## src/rtl/scpu_pkg.sv

```systemverilog
// Shared opcodes, field widths and instruction layout for the SCPU core.
package scpu_pkg;

    localparam int unsigned OPC_W  = 4;
    localparam int unsigned REG_W  = 8;
    localparam int unsigned ADDR_W = 8;
    localparam int unsigned RIDX_W = 2;
    localparam int unsigned INSN_W = 16;
    localparam int unsigned NREGS  = 4;

    localparam int unsigned OPC_MSB = 15;
    localparam int unsigned OPC_LSB = 12;
    localparam int unsigned RD_MSB  = 11;
    localparam int unsigned RD_LSB  = 10;
    localparam int unsigned RS_MSB  = 9;
    localparam int unsigned RS_LSB  = 8;
    localparam int unsigned IMM_MSB = 7;
    localparam int unsigned IMM_LSB = 0;

    typedef enum logic [OPC_W-1:0] {
        OP_NOP  = 4'h0,
        OP_LDI  = 4'h1,
        OP_ADD  = 4'h2,
        OP_SUB  = 4'h3,
        OP_AND  = 4'h4,
        OP_OR   = 4'h5,
        OP_XOR  = 4'h6,
        OP_SHL  = 4'h7,
        OP_SHR  = 4'h8,
        OP_MOV  = 4'h9,
        OP_ADDI = 4'hA,
        OP_JMP  = 4'hB,
        OP_BEQZ = 4'hC,
        OP_OUT  = 4'hD,
        OP_HALT = 4'hE,
        OP_RSV  = 4'hF
    } opcode_e;

    typedef enum logic {
        ST_RUN  = 1'b0,
        ST_HALT = 1'b1
    } state_e;

    typedef struct packed {
        opcode_e           opc;
        logic [RIDX_W-1:0] rd;
        logic [RIDX_W-1:0] rs;
        logic [REG_W-1:0]  imm;
    } insn_t;

    // Split a raw instruction word into its fields.
    function automatic insn_t decode(logic [INSN_W-1:0] w);
        insn_t d;
        d.opc = opcode_e'(w[OPC_MSB:OPC_LSB]);
        d.rd  = w[RD_MSB:RD_LSB];
        d.rs  = w[RS_MSB:RS_LSB];
        d.imm = w[IMM_MSB:IMM_LSB];
        return d;
    endfunction

    // True for opcodes whose ALU result lands in rd.
    function automatic logic writes_rd(opcode_e op);
        logic w;
        case (op)
            OP_LDI, OP_ADD, OP_SUB, OP_AND, OP_OR, OP_XOR,
            OP_SHL, OP_SHR, OP_MOV, OP_ADDI: w = 1'b1;
            default:                         w = 1'b0;
        endcase
        return w;
    endfunction

endpackage

```

## src/rtl/scpu_alu.sv

```systemverilog
// Combinational 8-bit datapath for the register-writing opcodes.
module scpu_alu
    import scpu_pkg::*;
(
    input  logic [OPC_W-1:0] opc_i,
    input  logic [REG_W-1:0] a_i,
    input  logic [REG_W-1:0] b_i,
    input  logic [REG_W-1:0] imm_i,
    output logic [REG_W-1:0] y_o
);

    opcode_e opc;
    assign opc = opcode_e'(opc_i);

    // Result selection; carries are discarded by the 8-bit width.
    always_comb begin
        y_o = a_i;
        case (opc)
            OP_LDI:  y_o = imm_i;
            OP_ADD:  y_o = a_i + b_i;
            OP_SUB:  y_o = a_i - b_i;
            OP_AND:  y_o = a_i & b_i;
            OP_OR:   y_o = a_i | b_i;
            OP_XOR:  y_o = a_i ^ b_i;
            OP_SHL:  y_o = a_i << imm_i[2:0];
            OP_SHR:  y_o = a_i >> imm_i[2:0];
            OP_MOV:  y_o = b_i;
            OP_ADDI: y_o = a_i + imm_i;
            default: y_o = a_i;
        endcase
    end

endmodule

```

## src/rtl/scpu.sv

```systemverilog
// Tiny single-cycle CPU: loadable instruction memory, four registers, OUT port.
module scpu
    import scpu_pkg::*;
#(
    parameter int unsigned IMEM_DEPTH = 256
) (
    input  logic                clk,
    input  logic                rst_n,
    input  logic [ADDR_W-1:0]   ins_index,
    input  logic                ins_we,
    input  logic [INSN_W-1:0]   instructs,
    output logic [REG_W-1:0]    res
);

    localparam int unsigned IDX_W = (IMEM_DEPTH > 1) ? $clog2(IMEM_DEPTH) : 1;

    logic [INSN_W-1:0] imem_q [IMEM_DEPTH];
    logic [INSN_W-1:0] fetch_word;
    insn_t             insn;

    state_e            state_q, state_d;
    logic [ADDR_W-1:0] pc_q, pc_d;
    logic [REG_W-1:0]  regs_q [NREGS];
    logic [REG_W-1:0]  regs_d [NREGS];
    logic [REG_W-1:0]  res_q, res_d;

    logic [REG_W-1:0]  op_a, op_b, alu_y;

    // Instruction memory write port; contents deliberately survive reset.
    always_ff @(posedge clk) begin
        if (ins_we && (32'(ins_index) < IMEM_DEPTH)) begin
            imem_q[IDX_W'(ins_index)] <= instructs;
        end
    end

    // Combinational fetch; out-of-range PC reads as NOP.
    assign fetch_word = (32'(pc_q) < IMEM_DEPTH) ? imem_q[IDX_W'(pc_q)] : '0;
    assign insn       = decode(fetch_word);
    assign op_a       = regs_q[insn.rd];
    assign op_b       = regs_q[insn.rs];

    scpu_alu u_alu (
        .opc_i (insn.opc),
        .a_i   (op_a),
        .b_i   (op_b),
        .imm_i (insn.imm),
        .y_o   (alu_y)
    );

    // Architectural state registers.
    always_ff @(posedge clk or negedge rst_n) begin
        if (!rst_n) begin
            state_q <= ST_RUN;
            pc_q    <= '0;
            res_q   <= '0;
            for (int i = 0; i < int'(NREGS); i++) regs_q[i] <= '0;
        end else begin
            state_q <= state_d;
            pc_q    <= pc_d;
            res_q   <= res_d;
            for (int i = 0; i < int'(NREGS); i++) regs_q[i] <= regs_d[i];
        end
    end

    // Next-state: loading holds the core at PC 0, otherwise execute one instruction.
    always_comb begin
        state_d = state_q;
        pc_d    = pc_q;
        res_d   = res_q;
        regs_d  = regs_q;
        if (ins_we) begin
            pc_d    = '0;
            state_d = ST_RUN;
        end else if (state_q == ST_RUN) begin
            pc_d = pc_q + ADDR_W'(1);
            case (insn.opc)
                OP_JMP:  pc_d = insn.imm;
                OP_BEQZ: if (op_a == '0) pc_d = insn.imm;
                OP_OUT:  res_d = op_a;
                OP_HALT: begin
                    state_d = ST_HALT;
                    pc_d    = pc_q;
                end
                default: ;
            endcase
            if (writes_rd(insn.opc)) regs_d[insn.rd] = alu_y;
        end
    end

    assign res = res_q;

endmodule

```

## config.mk

```make
export PLATFORM = asap7
export DESIGN_NAME = scpu
export DESIGN_NICKNAME = d
export VERILOG_FILES = /design/src/rtl/scpu_pkg.sv /design/src/rtl/scpu_alu.sv /design/src/rtl/scpu.sv
export SDC_FILE = /design/constraint.sdc
export NUM_CORES = 2
export LEC_CHECK = 0
export BUFFER_PORTS_ARGS = -buffer_cell BUFx4_ASAP7_75t_R
export CORE_MARGIN = 1.5
export CORE_UTILIZATION = 55
export CORNER = WC
export CTS_BUF_LIST = BUFx16f_ASAP7_75t_R
export DETAILED_ROUTE_END_ITERATION = 10
export HOLD_SLACK_MARGIN = 12.0
export PLACE_DENSITY_LB_ADDON = 0.25
export SKIP_LAST_GASP = 1
export SYNTH_ARGS = -nofsm -noshare
export SYNTH_HDL_FRONTEND = slang
export SYNTH_MEMORY_MAX_BITS = 65536
export SYNTH_SLANG_ARGS = --single-unit
```

## constraint.sdc

```tcl
# times in ps, capacitances in fF
create_clock -name clk -period 1480 [get_ports clk]
set_input_delay 0 -clock clk [delete_from_list [all_inputs] [get_ports clk]]
set_output_delay 0 -clock clk [all_outputs]
set_load 5 [all_outputs]
```

==> metrics.md <==
| Metric | Value |
|---|---|
| Sum of M3 wire segment lengths after detailed routing | `between 30,000 and 40,000 um` |
| M4 routed WL | `11,500 um` |
| Most area-hungry cell type in the Yosys netlist | `DFFHQNx1_ASAP7_75t_R` |
| Synthesized instance count | `slightly above 20k` |
| Number of sinks on the clock net | `4,145` |
| Unrepaired setup endpoints after global routing | `false` |
| Most used standard cells in the synthesized netlist | `AO21x1_ASAP7_75t_R, NOR2x1_ASAP7_75t_R, DFFHQNx1_ASAP7_75t_R` |
| WL M2 | `25,900 um` |
| Number of vias per cell | `9.28` |
| Antenna Cells | `0` |
| Initial core utilization | `55.1%` |
| RR Endpoint | `regs_q[6]$_DFFE_PN0P_` |
| Total number of placement rows | `260` |
| Count of buffers inserted at the top-level ports | `34` |
| Predominant post-synthesis flop cell | `DFFHQNx1_ASAP7_75t_R` |
| Top cells by area in the synthesized netlist | `DFFHQNx1_ASAP7_75t_R, AO21x1_ASAP7_75t_R, NOR2x1_ASAP7_75t_R` |
| Average routed wire per standard cell | `3.54 um` |
| Clock network latency to the later pin of the worst-skew pair | `186 ps` |
| Core utilization of the finished layout | `55.9%` |
| Dominant cell by count in the synthesized netlist | `AO21x1_ASAP7_75t_R` |
| Hold depth | `7` |
| Worst-Margin Slew | `327 ps` |
| Slew Limit Headroom | `-2.21%` |
| Maximum clock skew at final layout | `21.3 ps` |
| Pre-Repair DR Iteration Count | `5` |
| Total standard cell area after synthesis | `2720 sq um` |
| Clock tree from TritonCTS | `done` |
| Number of top-level pins | `35` |
| Fin Hold WS | `approximately 42 ps` |
| Standby leakage power | `between 30,000 and 40,000 nW` |
| Residual overflow from global routing | `0` |
| Clock buffers created by TritonCTS | `227` |
| Highest Clock Rate | `just under 700 MHz` |
| Final sum of negative setup slack | `0 ps` |
| Final net count | `19.4k` |
| Number of synthesized register bits | `4,145` |
| Total via count in the routed design | `189k` |
| Terminating pin of the worst hold path | `imem_q[115][7]$_DFFE_PP_` |
| Count of different cell masters after synthesis | `52` |
| Run status | `finished, violations left` |
| Drc violations | `0` |
| Die Footprint | `5380 sq um` |
| Hold Fails Final Rpt | `0` |
| YS warnings | `1` |
| Setup slack, reg-to-reg | `10 ps` |
| Pin count of the biggest net entering global routing | `93` |
| Area grow syn2layout | `1.35%` |
| Launching point of the worst reg2reg path | `pc_q[0]$_DFFE_PN0P_` |
| Final clock period utilization by the worst path | `between 90 and 100%` |
| Critical Path Source Type | `register` |
| Initial detailed-routing violation count | `around 5.8k` |
| R2r worst-path depth | `21` |
| Layout filler cell count | `24.3k` |
| Hold crit path type | `in -> reg` |
| Global-route usage over all layers | `15.3%` |
| Max Root-Sink Buffers | `4` |
| Min cycle time layout | `1470 ps` |
| Sequential fraction of the synthesis area | `between 40% and 50%` |
| Vias in the first global route | `158k` |
| Sum of routed wire length over all layers | `72,100 um` |
| Antenna Nets Post-Route | `0` |
| Core Area | `4940 sq um` |
| Floorplan die height | `73.3 um` |
| Placed cell count | `19.8k` |
| Clock root cell | `BUFx16f_ASAP7_75t_R` |
| HP Start | `instructs[7]` |
| Type of the worst setup path | `reg -> reg` |
| Half-perimeter wire length after detailed placement | `45,000 um` |
| Proportion of register bits with asynchronous set or reset after synthesis | `1.18%` |
| Areal power density over the cells | `2550 nW/um^2` |
| Setup-violating endpoint count in the final report | `0` |
| Worst ir drop on vdd | `1.65 mV` |
| Share of the synthesized area in the top cell type | `between 40% and 50%` |
| Max-cap violations | `0` |
| Weighted congestion reported at the end of routability-driven placement | `0.640` |
| Kind of end point of the critical path | `register` |
| Fraction of final layout cells with drive strength greater than 1 | `16.3%` |
| H-tree levels | `4` |
| Fin. max-slew vios | `14` |
| First-pass GRT wire length | `102,000 um` |
| Clock Pin Slew Worst Setup and Hold Paths | `24 ps` |
| Failing checks | `max-slew violations` |
| Required time of the critical path | `1621 ps` |
| Die X | `approximately 73 um` |
| Arrival time of the worst setup path | `1611 ps` |
| Worst Path Max Fanout | `39` |
| Number of cells in the finished layout apart from fillers | `between 20k and 25k` |
| Synthesized area per cell | `0.133 sq um` |
[cell usage in the layout, fill, tap and decap left out, types with 81 or more instances in the layout]
cell | Yosys | layout
AND2x2_ASAP7_75t_R | 1066 | 1066
AO22x1_ASAP7_75t_R | 114 | 114
BUFx16f_ASAP7_75t_R | 0 | 243
INVx2_ASAP7_75t_R | 0 | 97
OR2x2_ASAP7_75t_R | 197 | 197
OA211x2_ASAP7_75t_R | 360 | 360
BUFx5_ASAP7_75t_R | 0 | 84
OA21x2_ASAP7_75t_R | 149 | 149
AO21x1_ASAP7_75t_R | 5635 | 5635
AND3x1_ASAP7_75t_R | 406 | 406
DFFHQNx1_ASAP7_75t_R | 4096 | 4096
AO221x1_ASAP7_75t_R | 803 | 803
BUFx6f_ASAP7_75t_R | 3 | 109
AOI21x1_ASAP7_75t_R | 87 | 87
OR4x1_ASAP7_75t_R | 81 | 81
NOR2x1_ASAP7_75t_R | 4203 | 4203
INVx1_ASAP7_75t_R | 128 | 158
BUFx2_ASAP7_75t_R | 2021 | 486
OR3x1_ASAP7_75t_R | 146 | 146
NAND2x1_ASAP7_75t_R | 196 | 196
BUFx3_ASAP7_75t_R | 85 | 82
[registers in the layout (all words and copies together), names as in the netlist]
name and count:
imem_q 4096, res 8, state_q 1, regs_q 32
pc_q 8
[power breakdown]
| group | internal (W) | switching, W |
|---|---|---|
| Sequential | 0.00299 | 0.000162 |
| Combinational | 0.000883 | 0.00112 |
| Clock | 0.000908 | 0.000943 |
| Total | 0.00478 | 0.00223 |
[worst max-delay path by stage]
stage | startpoint | endpoint | cells past startpoint
floorplan | pc_q[2]$_DFFE_PN0P_ | regs_q[6]$_DFFE_PN0P_ | 23
global placement | pc_q[0]$_DFFE_PN0P_ | regs_q[6]$_DFFE_PN0P_ | 21
detailed placement | pc_q[0]$_DFFE_PN0P_ | regs_q[29]$_DFFE_PN0P_ | 19
CTS | pc_q[0]$_DFFE_PN0P_ | regs_q[6]$_DFFE_PN0P_ | 21
global route | pc_q[0]$_DFFE_PN0P_ | regs_q[6]$_DFFE_PN0P_ | 21
finish | pc_q[0]$_DFFE_PN0P_ | regs_q[6]$_DFFE_PN0P_ | 21
[critical path, cell delays in order (launching register included)]
cell	delay, ps
DFFASRHQNx1_ASAP7_75t_R	96
BUFx5_ASAP7_75t_R	64
INVx13_ASAP7_75t_R	43
AND2x2_ASAP7_75t_R	144
BUFx2_ASAP7_75t_R	106
AO222x2_ASAP7_75t_R	57
AOI22x1_ASAP7_75t_R	21
AO221x1_ASAP7_75t_R	93
AO221x1_ASAP7_75t_R	108
NAND2x1_ASAP7_75t_R	86
AND2x2_ASAP7_75t_R	55
NOR3x1_ASAP7_75t_R	33
OA211x2_ASAP7_75t_R	63
AO221x1_ASAP7_75t_R	62
FAx1_ASAP7_75t_R	55
INVx1_ASAP7_75t_R	25
MAJx2_ASAP7_75t_R	50
AO221x1_ASAP7_75t_R	47
AND5x1_ASAP7_75t_R	36
OR3x1_ASAP7_75t_R	68
NAND2x1_ASAP7_75t_R	30
OA211x2_ASAP7_75t_R	44
[metrics by stage]
| step | cell area [sq um] | worst slack (ps) | total power (W) |
|---|---|---|---|
| 6_report | 2760 | 10.2 | 0.00704 |
| 5_1_grt | 2760 | 0.394 | 0.00718 |
| 4_1_cts | 2760 | 57.7 | 0.00700 |
| 3_5_place_dp | 2650 | 69.2 | 0.00522 |
| 3_3_place_gp | 2650 | 82.1 | 0.00521 |
| 2_1_floorplan | 2720 | 316 | 0.00486 |
[layer usage]
layer  vias up  track usage (%)  share of wire, %
M1       68500                -                 -
M2      105000             37.5                36
M3       14700             29.6                46
M4        1066             5.61                16
M5          76             2.14               2.2
M6          21            0.238              0.21
M7           -            0.158              0.13
[logic make-up after synthesis]
group	share of synthesized area [%]
AO/OA/AOI/OAI	28.6
XOR/XNOR	0.0595
adder cells (fa/ha/maj)	0.0220
buffers and inverters	5.93
flip-flops	44.6
other	0.00161
AND/OR/NAND/NOR	20.8
[layout make-up]
type	instances	area, sq um	share of cell area (%)
Tie cell	49	2.14	0.0777
Inverter	129	6.09	0.221
Tap cell	782	22.8	0.827
Clock inverter	179	14.3	0.517
Clock buffer	241	77.3	2.80
Sequential cell	4145	1210	44.0
Timing Repair Buffer	805	75.4	2.74
Multi-Input combinational cell	14100	1350	48.8
[timing repair]
item                                    4_1_cts  5_1_grt
setup buffers                                 0        0
hold buffers                                137        0
endpoints found under the hold margin      2797        0
endpoints found under the setup margin        0        0
Note: power is estimated with default switching activity, not from simulation.
